$ cat config.mk
export PLATFORM = ihp-sg13g2
export DESIGN_NAME = ddr3_stream_writer
export DESIGN_NICKNAME = d
export VERILOG_FILES = /design/src/rtl/ddr3_stream_pkg.sv /design/src/rtl/ddr3_stream_pack.sv /design/src/rtl/ddr3_stream_writer.sv
export SDC_FILE = /design/constraint.sdc
export NUM_CORES = 1
export LEC_CHECK = 0
export BUFFER_PORTS_ARGS = -buffer_cell sg13g2_buf_2
export CORE_ASPECT_RATIO = 1.5
export CORE_MARGIN = 22
export CORE_UTILIZATION = 50
export DETAILED_ROUTE_END_ITERATION = 7
export PLACE_DENSITY = 0.83
export SKIP_CTS_REPAIR_TIMING = 1
export SYNTH_ARGS = -nofsm -noshare
export SYNTH_HDL_FRONTEND = slang
export SYNTH_SLANG_ARGS = --single-unit
export TNS_END_PERCENT = 50
$ cat constraint.sdc
create_clock -name clock -period 2.9 [get_ports clock]
set_input_delay 0.145 -clock clock [delete_from_list [all_inputs] [get_ports clock]]
set_output_delay 0.145 -clock clock [all_outputs]
set_load 0.02 [all_outputs]
$ cat src/rtl/ddr3_stream_pkg.sv
// ddr3_stream_pkg: shared constants and request bundle for the DDR3 stream writer
package ddr3_stream_pkg;

    localparam int WORD_BYTES       = 16;
    localparam int SAMPLES_PER_WORD = 4;

    typedef struct packed {
        logic [15:0]  mask;
        logic [31:0]  addr;
        logic [127:0] data;
        logic [15:0]  id;
    } mem_req_t;

endpackage

$ cat src/rtl/ddr3_stream_pack.sv
// ddr3_stream_pack: packs 32-bit samples into a 128-bit word with byte mask, flushing on last
module ddr3_stream_pack
    import ddr3_stream_pkg::*;
(
    input  logic         clock,
    input  logic         reset_n,
    input  logic         push,
    input  logic [31:0]  sample,
    input  logic         last,
    input  logic         take,
    output logic [127:0] word,
    output logic [15:0]  mask,
    output logic         done,
    output logic         empty
);

    logic [1:0]   cnt;
    logic [127:0] data_q;
    logic [15:0]  mask_q;
    logic         full_q;

    // merge the sample accepted this cycle so a completing word can be handed over on the same edge
    always_comb begin
        word = data_q;
        mask = mask_q;
        if (push) begin
            word[{cnt, 5'd0} +: 32] = sample;
            mask[{cnt, 2'd0} +: 4]  = 4'hF;
        end
        done = full_q | (push & (last | (cnt == 2'(SAMPLES_PER_WORD - 1))));
    end

    assign empty = (mask_q == '0);

    // partial word store; a take hands the word over and restarts with zeroed data
    always_ff @(posedge clock or negedge reset_n) begin
        if (!reset_n) begin
            cnt    <= '0;
            data_q <= '0;
            mask_q <= '0;
            full_q <= 1'b0;
        end else if (take) begin
            cnt    <= '0;
            data_q <= '0;
            mask_q <= '0;
            full_q <= 1'b0;
        end else begin
            cnt    <= cnt + 2'(push);
            data_q <= word;
            mask_q <= mask;
            full_q <= done;
        end
    end

endmodule

$ cat src/rtl/ddr3_stream_writer.sv
// ddr3_stream_writer: streams packed sample words into a circular DDR3 region via ddr3_core mem_* port
module ddr3_stream_writer
    import ddr3_stream_pkg::*;
#(
    parameter logic [31:0] BASE_ADDR       = 32'h0000_0000,
    parameter logic [31:0] DEPTH_BYTES     = 32'h0010_0000,
    parameter int          MAX_OUTSTANDING = 4
) (
    input  logic         clock,
    input  logic         reset_n,
    input  logic         clear_i,
    input  logic         s_valid_i,
    output logic         s_ready_o,
    input  logic [31:0]  s_data_i,
    input  logic         s_last_i,
    output logic [15:0]  mem_wr_o,
    output logic         mem_rd_o,
    output logic [31:0]  mem_addr_o,
    output logic [127:0] mem_write_data_o,
    output logic [15:0]  mem_req_id_o,
    input  logic         mem_accept_i,
    input  logic         mem_ack_i,
    input  logic         mem_error_i,
    input  logic [15:0]  mem_resp_id_i,
    output logic [31:0]  wr_ptr_o,
    output logic         wrapped_o,
    output logic         err_o,
    output logic         idle_o
);

    localparam logic [31:0] LAST_ADDR = BASE_ADDR + DEPTH_BYTES - 32'(WORD_BYTES);
    localparam logic [3:0]  MAX_OUT   = 4'(MAX_OUTSTANDING);

    logic         push, take, fire, ack_ok, busy, issue;
    logic         pack_done, pack_empty, s_ready_q, wrapped_q, err_q;
    logic [127:0] pack_word, req_data;
    logic [15:0]  pack_mask, req_mask, req_id, exp_id;
    logic [31:0]  wr_ptr;
    logic [3:0]   outstanding;
    mem_req_t     req;

    ddr3_stream_pack u_pack (
        .clock   (clock),
        .reset_n (reset_n),
        .push    (push),
        .sample  (s_data_i),
        .last    (s_last_i),
        .take    (take),
        .word    (pack_word),
        .mask    (pack_mask),
        .done    (pack_done),
        .empty   (pack_empty)
    );

    assign push   = s_valid_i & s_ready_q;
    assign busy   = |req_mask;
    assign issue  = busy & (outstanding < MAX_OUT);
    assign fire   = issue & mem_accept_i;
    assign take   = pack_done & (!busy | fire);
    assign ack_ok = mem_ack_i & (outstanding != '0);
    assign req    = '{mask: req_mask, addr: wr_ptr, data: req_data, id: req_id};

    assign s_ready_o        = s_ready_q;
    assign mem_wr_o         = issue ? req.mask : '0;
    assign mem_rd_o         = 1'b0;
    assign mem_addr_o       = req.addr;
    assign mem_write_data_o = req.data;
    assign mem_req_id_o     = req.id;
    assign wr_ptr_o         = wr_ptr;
    assign wrapped_o        = wrapped_q;
    assign err_o            = err_q;
    assign idle_o           = pack_empty & !busy & (outstanding == '0);

    // request register: loads a finished word when empty or being accepted; ready drops while a finished word is stuck
    always_ff @(posedge clock or negedge reset_n) begin
        if (!reset_n) begin
            req_mask  <= '0;
            req_data  <= '0;
            s_ready_q <= 1'b1;
        end else begin
            if (take) begin
                req_mask <= pack_mask;
                req_data <= pack_word;
            end else if (fire) begin
                req_mask <= '0;
            end
            s_ready_q <= !(pack_done & !take);
        end
    end

    // ring pointer, request/response IDs, outstanding count and sticky status flags
    always_ff @(posedge clock or negedge reset_n) begin
        if (!reset_n) begin
            wr_ptr      <= BASE_ADDR;
            req_id      <= 16'd1;
            exp_id      <= 16'd1;
            outstanding <= '0;
            wrapped_q   <= 1'b0;
            err_q       <= 1'b0;
        end else if (clear_i & idle_o) begin
            wr_ptr    <= BASE_ADDR;
            req_id    <= 16'd1;
            exp_id    <= 16'd1;
            wrapped_q <= 1'b0;
            err_q     <= 1'b0;
        end else begin
            if (fire) begin
                wr_ptr    <= (wr_ptr == LAST_ADDR) ? BASE_ADDR : wr_ptr + 32'(WORD_BYTES);
                wrapped_q <= wrapped_q | (wr_ptr == LAST_ADDR);
                req_id    <= req_id + 16'd1;
            end
            if (ack_ok)
                exp_id <= exp_id + 16'd1;
            if (mem_ack_i & (!ack_ok | mem_error_i | (mem_resp_id_i != exp_id)))
                err_q <= 1'b1;
            outstanding <= outstanding + 4'(fire) - 4'(ack_ok);
        end
    end

endmodule

==> qor.yml, run 1 <==
outcome: "complete, no violations"
metal4WireLength_mm: 1.09
detail_route.iter0.violations: 543
worst_hold_path.num_cells: 2
drv_fanout: 0
synth.cell_area_um2: 29000
synth_seq_area_share_pct: 60.4
initial_core_util_pct: 50.8
comb_power_share_pct: 24.4
worstHoldStart: "mem_ack_i"
maxClockFrequency_mhz: 459
post-synth-top-area-fraction_pct: 60.4
grt_pass1_wl_mm: 84.2
gp_congestion: 0.589
layout_commonest_cell: "sg13g2_dfrbpq_1"
tap_cells: 0
number_of_levels_in_the_clock_h_tree: 3
worstSkewPairLatency_ns: 0.28
worst_slew_pin_slew_ns: 0.664
grt.total_usage_pct: 8.95
worst-r2r-cell-count: 7
vdd_drop_max_v: 0.00566
layout-drive-gt1-share_pct: 21.6
die_footprint_um2: 81600
postLayoutCellArea_um2: 33900
synth_top_cells_by_area: "sg13g2_dfrbpq_1 (60%), sg13g2_mux2_1 (16%), sg13g2_and2_1 (4.6%), sg13g2_xnor2_1 (2.9%), sg13g2_nor2_1 (2.3%)"
leakage_power_figure_nw: 1720
swShare_pct: 23.2
route.metal3.wl_mm: 24.1
io-pin-count: 285
num_vias: 10400
clk_root_buffer_cell: "sg13g2_buf_16"
worst_slew_margin_rel_pct: 73.5
antenna_found_initial: 0
power_frac_seq_pct: 52.6
holdCritPathClass: "in -> reg"
dp_hpwl_mm: 44.2
reg2reg_from: "req_mask[2]$_DFFE_PN0P_"
die_w_um: 241
internal_power_w: 0.0142
layout-area-overhead-vs-synth_pct: 16.7
reg2reg_to: "mem_write_data_o[108]$_DFFE_PN0P_"
cp_data_required_time_ns: 3.05
post_placement_cell_area_um2: 31300
drt-total-wl_mm: 56.5
commonest_cells_after_routing_fill_and_taps_aside: "sg13g2_dfrbpq_1 (358), sg13g2_buf_2 (287), sg13g2_mux2_1 (256)"
detailedPlace.worstSlack_ns: 0.722
cts_buf_count: 54
core-area_um2: 57100
synth-main-ff-cell: "sg13g2_dfrbpq_1"
yosys_warnings: 1
synth_top_area_cell: "sg13g2_dfrbpq_1"
timing.final.crit_share_pct: 75.1
timing.final.ws_setup_ns: 0.722
final.setup.tns_ns: 0
vias_per_cell: 6.28
final_nets: 1715
core.rowCount: 77
cp_max_fo: 8
postSynthCellCount: 1283
critPathLaunchType: "flop"
maxCapViolCount: 0
report.final.hold_viol_count: 0
clockBufferDepth: 3
worst-setup-path-type: "reg -> reg"
finClkSkew_ns: 0.00686
numPortBuffers: 275
clock_power_share_pct: 23.0
drt_pass1_iterations: 4
slew_viol_final: 0
tritoncts_clock_tree: "built"
wire_per_inst_um: 34.0
ff2ff_setup_slack_ns: 0.72
count_of_different_cell_masters_after_synthesis: 35
p_per_area_nw_per_um2: 547
ant_nets: 0
timing.critical_path.to_type: "flop"
drt-metal2-wl_mm: 31.3
net-switching-power_w: 0.00430
final.min_clock_period_ns: 2.18
fillerInstances: 2698
hold_end: "outstanding[1]$_DFFE_PN0N_"
ffs_latches_synth: 358
dieHeight_um: 339
first_global_vias: 11100
grt-ovfl-total: 0
grt_max_degree: 9
cts.sink_count: 358
final-setup-viol-count: 0
rsz0062_at_grt: "false"
average_cell_area_after_synthesis_um2: 22.6
cp_data_arrival_time_ns: 2.33
clkSlewWorstSetupHoldPaths_ns: 0.02
num_antenna_cells: 0
drt_drc_violations_left: 0
==> worst max path at each step <==
stage | cells past startpoint | end | from | slack [ns]
finish | 7 | mem_write_data_o[108]$_DFFE_PN0P_ | req_mask[2]$_DFFE_PN0P_ | 0.72
global route | 7 | mem_write_data_o[111]$_DFFE_PN0P_ | req_mask[2]$_DFFE_PN0P_ | 0.52
CTS | 7 | mem_write_data_o[111]$_DFFE_PN0P_ | req_mask[2]$_DFFE_PN0P_ | 0.69
detailed placement | 7 | mem_write_data_o[111]$_DFFE_PN0P_ | req_mask[2]$_DFFE_PN0P_ | 0.72
global placement | 7 | mem_write_data_o[79]$_DFFE_PN0P_ | req_mask[2]$_DFFE_PN0P_ | 0.77
floorplan | 8 | mem_addr_o[4]$_DFFE_PN0P_ | outstanding[0]$_DFFE_PN0N_ | 1.64
==> through the flow <==
step                hold slack [ns]  total power (W)  cells  utilization [%]
floorplan                     0.242           0.0129   1291                -
finish                       0.0992           0.0185   1661             59.3
detailed placement            0.288           0.0143   1603             54.7
global route                 0.0670           0.0192   1661             59.3
CTS                          0.0577           0.0186   1661             59.3
global placement              0.286           0.0142   1603             54.7
==> synthesized netlist by cell type (5+ instances only) <==
cell,count
sg13g2_a21oi_1,10
sg13g2_and4_1,10
sg13g2_xnor2_1,58
sg13g2_dfrbpq_1,358
sg13g2_xor2_1,16
sg13g2_nand3_1,20
sg13g2_nor3_1,20
sg13g2_and2_1,148
sg13g2_nand4_1,19
sg13g2_nor4_2,5
sg13g2_nor4_1,37
sg13g2_nand2_1,38
sg13g2_o21ai_1,24
sg13g2_buf_2,35
sg13g2_nor2_1,94
sg13g2_buf_4,5
sg13g2_buf_8,25
sg13g2_inv_1,18
sg13g2_mux2_1,256
sg13g2_buf_1,55
==> kinds of logic after synthesis <==
kind of cell / synth area share, %
compound gates: 1.25
xor+xnor: 3.70
buf+inv: 5.56
flops: 60.4
mux: 16.0
other cells: 0.0250
simple gates: 13.1
==> area by class of cell <==
type | count | area (um^2) | share of cell area (%)
multi-input cells | 783 | 9880 | 29.2
repair buffers | 435 | 3700 | 10.9
clock inverters | 1 | 7.26 | 0.0214
flip-flops and latches | 358 | 17500 | 51.8
tie cells | 9 | 65.3 | 0.193
inverters | 18 | 98.0 | 0.289
clock buffers | 57 | 2590 | 7.63
==> worst max-delay path, cell delays in order (launching register included) <==
cell and delay (ns):
sg13g2_dfrbpq_1 0.18, sg13g2_nor4_1 0.28, sg13g2_nand4_1 0.39, sg13g2_a21oi_2 0.38
sg13g2_buf_8 0.18, sg13g2_buf_1 0.17, sg13g2_buf_1 0.25, sg13g2_mux2_1 0.22
==> state kept, by name, indices dropped and copies added, names as in the netlist <==
register and count:
mem_write_data_o 128, u_pack.data_q 128, mem_addr_o 28, exp_id 16, mem_req_id_o 16, req_mask 16, u_pack.mask_q 16, outstanding 4
u_pack.cnt 2, err_o 1, s_ready_o 1, u_pack.full_q 1, wrapped_o 1
==> routing by layer <==
metal	GRT usage (%)	share of wire (%)	vias up
Metal5	0	0.0018	-
Metal4	0.201	1.9	2
Metal3	13.4	43	170
Metal2	23.3	55	4914
Metal1	-	-	5350
==> power groups by stage <==
stage,Sequential (W),Clock (W),Combinational [W]
finish,0.00975,0.00426,0.00453
floorplan,0.00998,0,0.00297
CTS,0.00976,0.00429,0.00458
detailed placement,0.00979,0,0.00455
global route,0.00987,0.00446,0.00491
global placement,0.00975,0,0.00444
Note: power is estimated with default switching activity, not from simulation.
==> run 2: changes to the inputs <==
--- a/config.mk
+++ b/config.mk
@@ -10,7 +10,7 @@
 export CORE_MARGIN = 22
 export CORE_UTILIZATION = 50
 export DETAILED_ROUTE_END_ITERATION = 7
-export PLACE_DENSITY = 0.83
+export PLACE_DENSITY = 0.86
 export SKIP_CTS_REPAIR_TIMING = 1
 export SYNTH_ARGS = -nofsm -noshare
 export SYNTH_HDL_FRONTEND = slang
==> constraint.sdc (replaced) <==
create_clock -name clock -period 2 [get_ports clock]
set_input_delay 0.1 -clock clock [delete_from_list [all_inputs] [get_ports clock]]
set_output_delay 0.1 -clock clock [all_outputs]
set_load 0.02 [all_outputs]
==> run 2 against run 1 <==
Effect of this change: die area unchanged; routed wire length up 2.1%; worst hold slack worse by 0.030 ns; critical path type unchanged; largest power group unchanged.
==> qor.yml, run 2 (synthesis results as in run 1) <==
topRoutingLayerUsed: "Metal4"
net-switching-power_w: 0.00630
num_antenna_cells: 0
drt_pass1_iterations: 4
drt_drc_violations_left: 0
final.min_clock_period_ns: 1.74
worstHoldStart: "mem_ack_i"
dp_hpwl_mm: 44.9
holdCritPathClass: "in -> reg"
commonest_cells_after_routing_fill_and_taps_aside: "sg13g2_dfrbpq_1 (358), sg13g2_buf_2 (297), sg13g2_mux2_1 (256)"
report.final.hold_viol_count: 0
number_of_levels_in_the_clock_h_tree: 3
internal_power_w: 0.0207
slew_viol_final: 0
worst_hold_path.num_cells: 2
core-area_um2: 57100
power_frac_seq_pct: 52.3
worstSkewPairLatency_ns: 0.27
final-setup-viol-count: 0
layout_commonest_cell: "sg13g2_dfrbpq_1"
initial_core_util_pct: 50.8
worst_slew_margin_rel_pct: 82.2
swShare_pct: 23.3
vdd_drop_max_v: 0.0114
worst-setup-path-type: "reg -> reg"
ant_nets: 0
hold_end: "outstanding[1]$_DFFE_PN0N_"
layout-drive-gt1-share_pct: 22.7
worst_slew_pin_slew_ns: 0.445
critPathMostFrequentCell: "sg13g2_buf_1"
cp_data_arrival_time_ns: 1.90
layout-area-overhead-vs-synth_pct: 17.9
cts.sink_count: 358
gp_congestion: 0.587
dieHeight_um: 339
timing.final.ws_setup_ns: 0.256
clock_power_share_pct: 22.9
drt-total-wl_mm: 57.7
grt-ovfl-total: 0
comb_power_share_pct: 24.8
num_vias: 10600
grt_pass1_wl_mm: 86.7
timing.final.crit_share_pct: 87.2
final.setup.tns_ns: 0
drv_fanout: 0
area.sequential_um2: 17500
io-pin-count: 285
vias_per_cell: 6.28
die_w_um: 241
critPathLaunchType: "flop"
drt-metal2-wl_mm: 32.3
antenna_found_initial: 0
timing.critical_path.cells: "nor4_1 -> nand4_1 -> buf_1 -> a21oi_2 -> buf_8 -> buf_4 -> buf_1 -> mux2_1"
ff2ff_setup_slack_ns: 0.26
reg2reg_to: "mem_write_data_o[73]$_DFFE_PN0P_"
detail_route.iter0.violations: 481
tap_cells: 0
route.metal3.wl_mm: 24.4
multi_input_area_um2: 9880
timing.critical_path.to_type: "flop"
slowest_delay_ns: 0.29
cpMaxStageDelayCell: "sg13g2_nor4_1"
maxCapViolCount: 0
worst-r2r-cell-count: 8
rsz0062_at_grt: "false"
metal4WireLength_um: 941
p_per_area_nw_per_um2: 789
detailedPlace.worstSlack_ns: 0.240
wire_per_inst_um: 34.2
clkSlewWorstSetupHoldPaths_ns: 0.02
final_nets: 1740
clockBufferDepth: 3
fillerInstances: 2659
cts_buf_count: 54
leakage_power_figure_nw: 1710
die_footprint_um2: 81600
grt.total_usage_pct: 9.17
cp_max_fo: 8
reg2reg_from: "req_mask[2]$_DFFE_PN0P_"
numPortBuffers: 275
finalHoldWorstSlack_ns: 0.0695
grt_max_degree: 9
tritoncts_clock_tree: "built"
finClkSkew_ns: 0.00954
cp_data_required_time_ns: 2.15
clk_root_buffer_cell: "sg13g2_buf_16"
maxClockFrequency_mhz: 573
first_global_vias: 11200
core.rowCount: 77
outcome: "complete, no violations"
## run 2: power groups by stage
| stage | sequential (W) | combinational, W | clock (W) |
|---|---|---|---|
| after floorplan | 0.0145 | 0.00431 | 0 |
| after global placement | 0.0142 | 0.00654 | 0 |
| after detailed placement | 0.0142 | 0.00670 | 0 |
| after CTS | 0.0142 | 0.00676 | 0.00622 |
| after global routing | 0.0143 | 0.00723 | 0.00647 |
| final | 0.0141 | 0.00670 | 0.00619 |
## run 2: worst max-delay path by stage
stage / startpoint / endpoint / slack, ns / depth (start not counted)
6_report: req_mask[2]$_DFFE_PN0P_ / mem_write_data_o[73]$_DFFE_PN0P_ / 0.26 / 8
5_1_grt: req_mask[2]$_DFFE_PN0P_ / mem_write_data_o[73]$_DFFE_PN0P_ / 0.09 / 8
4_1_cts: req_mask[2]$_DFFE_PN0P_ / mem_write_data_o[73]$_DFFE_PN0P_ / 0.23 / 8
3_5_place_dp: req_mask[2]$_DFFE_PN0P_ / mem_write_data_o[73]$_DFFE_PN0P_ / 0.24 / 8
3_3_place_gp: req_mask[2]$_DFFE_PN0P_ / mem_write_data_o[42]$_DFFE_PN0P_ / 0.29 / 8
2_1_floorplan: outstanding[0]$_DFFE_PN0N_ / mem_addr_o[4]$_DFFE_PN0P_ / 0.74 / 8
## run 2: critical path: cells and delay by family (launching register included)
family / cells / cell delay [ns]
mux: 1 / 0.21
compound gates: 1 / 0.10
simple gates: 2 / 0.48
flops: 1 / 0.18
buf+inv: 4 / 0.64
## run 2: stage by stage
stage / cell area (um^2) / util [%] / total power (W) / cells
global route: 34200 / 59.9 / 0.0280 / 1686
global placement: 31700 / 55.4 / 0.0207 / 1628
floorplan: 29100 / - / 0.0188 / 1291
CTS: 34200 / 59.9 / 0.0272 / 1686
finish: 34200 / 59.9 / 0.0270 / 1686
detailed placement: 31700 / 55.4 / 0.0209 / 1628
## run 2: cell type report
cell class,instances,area share [%]
Sequential cell,358,51.2
Multi-Input combinational cell,783,28.8
Timing Repair Buffer,460,11.9
Clock buffer,57,7.55
Inverter,18,0.286
Tie cell,9,0.191
Clock inverter,1,0.0212
## run 2: routing by layer
metal	global-route usage [%]	vias up
Metal1	-	5420
Metal2	24.2	5018
Metal3	13.4	145
Metal4	0.185	0
Metal5	0	-
==> run 3: changes to the inputs <==
--- a/config.mk
+++ b/config.mk
@@ -5,12 +5,13 @@
 export SDC_FILE = /design/constraint.sdc
 export NUM_CORES = 1
 export LEC_CHECK = 0
-export BUFFER_PORTS_ARGS = -buffer_cell sg13g2_buf_2
+export ABC_AREA = 1
+export BUFFER_PORTS_ARGS = -buffer_cell sg13g2_buf_1
 export CORE_ASPECT_RATIO = 1.5
 export CORE_MARGIN = 22
 export CORE_UTILIZATION = 50
 export DETAILED_ROUTE_END_ITERATION = 7
-export PLACE_DENSITY = 0.86
+export PLACE_DENSITY = 0.87
 export SKIP_CTS_REPAIR_TIMING = 1
 export SYNTH_ARGS = -nofsm -noshare
 export SYNTH_HDL_FRONTEND = slang
==> run 3 against run 2 <==
Effect of this change: maximum frequency fell by 1.4%; sequential power about the same; critical endpoint is now mem_write_data_o[76]$_DFFE_PN0P_; register-to-register slack got worse by 0.03 ns; first-iteration DRC count rose by 68%; clock skew decreased by 0.00087 ns; synthesized cell count up 25%; power fell by 0.28%; core utilization up 0.22 points; critical path depth up 6; highest routed layer is now Metal5.
==> qor.yml, run 3 <==
endpoint_of_the_worst_setup_timing_path: "mem_write_data_o[76]$_DFFE_PN0P_"
leakage_power_figure_nw: 1620
holdCritPathClass: "in -> reg"
clock_power_share_pct: 23.1
cp_data_arrival_time_ns: 1.90
io-pin-count: 285
grt_max_degree: 9
die_footprint_um2: 78900
clkSlewWorstSetupHoldPaths_ns: 0.02
tap_cells: 0
layout_commonest_cell: "sg13g2_buf_1"
route.metal3.wl_mm: 26.3
drt_drc_violations_left: 0
wire_per_inst_um: 30.5
maxCapViolCount: 0
power_frac_seq_pct: 53.0
worst-setup-path-type: "reg -> reg"
finalHoldWorstSlack_ns: 0.0607
number_of_levels_in_the_clock_h_tree: 3
synth_seq_area_share_pct: 62.9
timing.critical_path.to_type: "flop"
average_cell_area_after_synthesis_um2: 17.4
cts.sink_count: 358
yosys_warnings: 1
post-place-cells: 1973
reg2reg_from: "req_mask[7]$_DFFE_PN0P_"
dieHeight_um: 333
count_of_different_cell_masters_after_synthesis: 32
vias_per_cell: 6.30
antenna_found_initial: 0
critPathLaunchType: "flop"
synth_top_area_cell: "sg13g2_dfrbpq_1"
rsz0062_at_grt: "false"
most_instantiated_library_cell_after_synthesis: "sg13g2_dfrbpq_1"
final-setup-viol-count: 0
net-switching-power_w: 0.00720
comb_power_share_pct: 23.9
outcome: "complete, no violations"
gp_congestion: 0.576
maxClockFrequency_mhz: 565
internal_power_w: 0.0198
report.final.hold_viol_count: 0
worstSetupStartpoint: "req_mask[7]$_DFFE_PN0P_"
first_global_vias: 12700
final_cell_count_no_fill: 2032
synth.cell_area_um2: 27900
drt_pass1_iterations: 5
slew_viol_final: 0
drt-metal2-wl_mm: 33.0
post_synth_most_frequent_cells: "sg13g2_dfrbpq_1 (358), sg13g2_o21ai_1 (299), sg13g2_nor2_1 (211)"
worst-r2r-cell-count: 14
grt_pass1_wl_mm: 93.2
commonest_cells_after_routing_fill_and_taps_aside: "sg13g2_buf_1 (463), sg13g2_dfrbpq_1 (358), sg13g2_o21ai_1 (299)"
worst_slew_pin_slew_ns: 0.584
post-synth-top-area-fraction_pct: 62.9
clk_root_buffer_cell: "sg13g2_buf_16"
postLayoutCellArea_um2: 33300
drv_fanout: 0
drt-total-wl_mm: 62.0
dp_hpwl_mm: 47.3
ffs_latches_synth: 358
detail_route.iter0.violations: 808
num_vias: 12800
tritoncts_clock_tree: "built"
p_per_area_nw_per_um2: 810
postSynthCellCount: 1598
grt-ovfl-total: 0
reg2reg_to: "mem_write_data_o[76]$_DFFE_PN0P_"
cp_data_required_time_ns: 2.13
ant_nets: 0
layout-drive-gt1-share_pct: 5.51
synth_top_cells_by_area: "sg13g2_dfrbpq_1 (63%), sg13g2_o21ai_1 (9.7%), sg13g2_nor2_1 (5.5%), sg13g2_nand2_1 (4.7%), sg13g2_nand2b_1 (4.3%)"
worst_slew_margin_rel_pct: 76.7
ff2ff_setup_slack_ns: 0.23
grt.total_usage_pct: 10.1
cts_buf_count: 54
core.rowCount: 76
die_w_um: 237
final.min_clock_period_ns: 1.77
core-area_um2: 55300
final_nets: 2086
layout-area-overhead-vs-synth_pct: 19.3
swShare_pct: 26.7
timing.final.crit_share_pct: 88.5
worstSkewPairLatency_ns: 0.27
num_antenna_cells: 0
synth-main-ff-cell: "sg13g2_dfrbpq_1"
cp_max_fo: 8
final.setup.tns_ns: 0
vdd_drop_max_v: 0.0158
metal4WireLength_mm: 2.66
numPortBuffers: 275
clockBufferDepth: 3
initial_core_util_pct: 50.4
post_placement_cell_area_um2: 30600
finClkSkew_ns: 0.00867
==> run 3: worst min path at each step <==
stage | end | startpoint | cells after the start
after global routing | err_o$_DFFE_PN0P_ | mem_ack_i | 3
final | err_o$_DFFE_PN0P_ | mem_ack_i | 3
after floorplan | mem_addr_o[15]$_DFFE_PN0P_ | clear_i | 1
after detailed placement | outstanding[3]$_DFFE_PN0N_ | outstanding[3]$_DFFE_PN0N_ | 2
after CTS | mem_addr_o[13]$_DFFE_PN0P_ | clear_i | 2
after global placement | outstanding[3]$_DFFE_PN0N_ | outstanding[3]$_DFFE_PN0N_ | 2
==> run 3: cells by family (layout without fill, tap and decap cells) <==
kind of cell,Yosys count,in the layout,share of synthesized area [%]
compound gates,351,351,11.6
xor+xnor,13,13,0.677
buf+inv,234,660,5.89
flops,358,358,62.9
other cells,1,9,0.0260
simple gates,641,641,18.9
==> run 3: cell type report <==
class	count	area (um^2)
clock buffer	57	2590
clock inverter	1	7.26
fill	2682	22000
inverter	106	591
multi-input combinational	1005	8690
sequential	358	17500
tie	9	65.3
timing repair buffer	496	3780
==> run 3: through the flow <==
stage | total power (W) | worst slack, ns | utilization, %
final | 0.0270 | 0.231 | 60.1
after global routing | 0.0281 | 0.0284 | 60.1
after CTS | 0.0270 | 0.149 | 60.1
after detailed placement | 0.0206 | 0.179 | 55.4
after global placement | 0.0203 | 0.248 | 55.4
after floorplan | 0.0182 | 0.626 | -
==> run 3: worst max-delay path: stages (launching register included) <==
cell,delay [ns]
sg13g2_dfrbpq_1,0.16
sg13g2_inv_1,0.06
sg13g2_nand4_1,0.13
sg13g2_nor2_1,0.10
sg13g2_nand2_1,0.13
sg13g2_nand2_2,0.09
sg13g2_nor2b_2,0.09
sg13g2_inv_4,0.03
sg13g2_nand2_1,0.08
sg13g2_nand2_2,0.10
sg13g2_buf_8,0.11
sg13g2_buf_1,0.17
sg13g2_buf_1,0.21
sg13g2_nand2_1,0.09
sg13g2_o21ai_1,0.06
==> run 3: metal layers <==
| layer | vias up | GRT usage, % | part of all wire, % |
|---|---|---|---|
| Metal5 | - | 0 | 0.14 |
| Metal4 | 8 | 0.454 | 4.3 |
| Metal3 | 469 | 14.9 | 42 |
| Metal2 | 5994 | 26.3 | 53 |
| Metal1 | 6325 | - | - |
==> run 3: power groups by stage <==
stage	logic, W	clock network (W)	registers (W)
after floorplan	0.00349	0	0.0147
final	0.00644	0.00623	0.0143
after global routing	0.00714	0.00650	0.0144
after CTS	0.00643	0.00626	0.0143
after global placement	0.00601	0	0.0142
after detailed placement	0.00629	0	0.0143
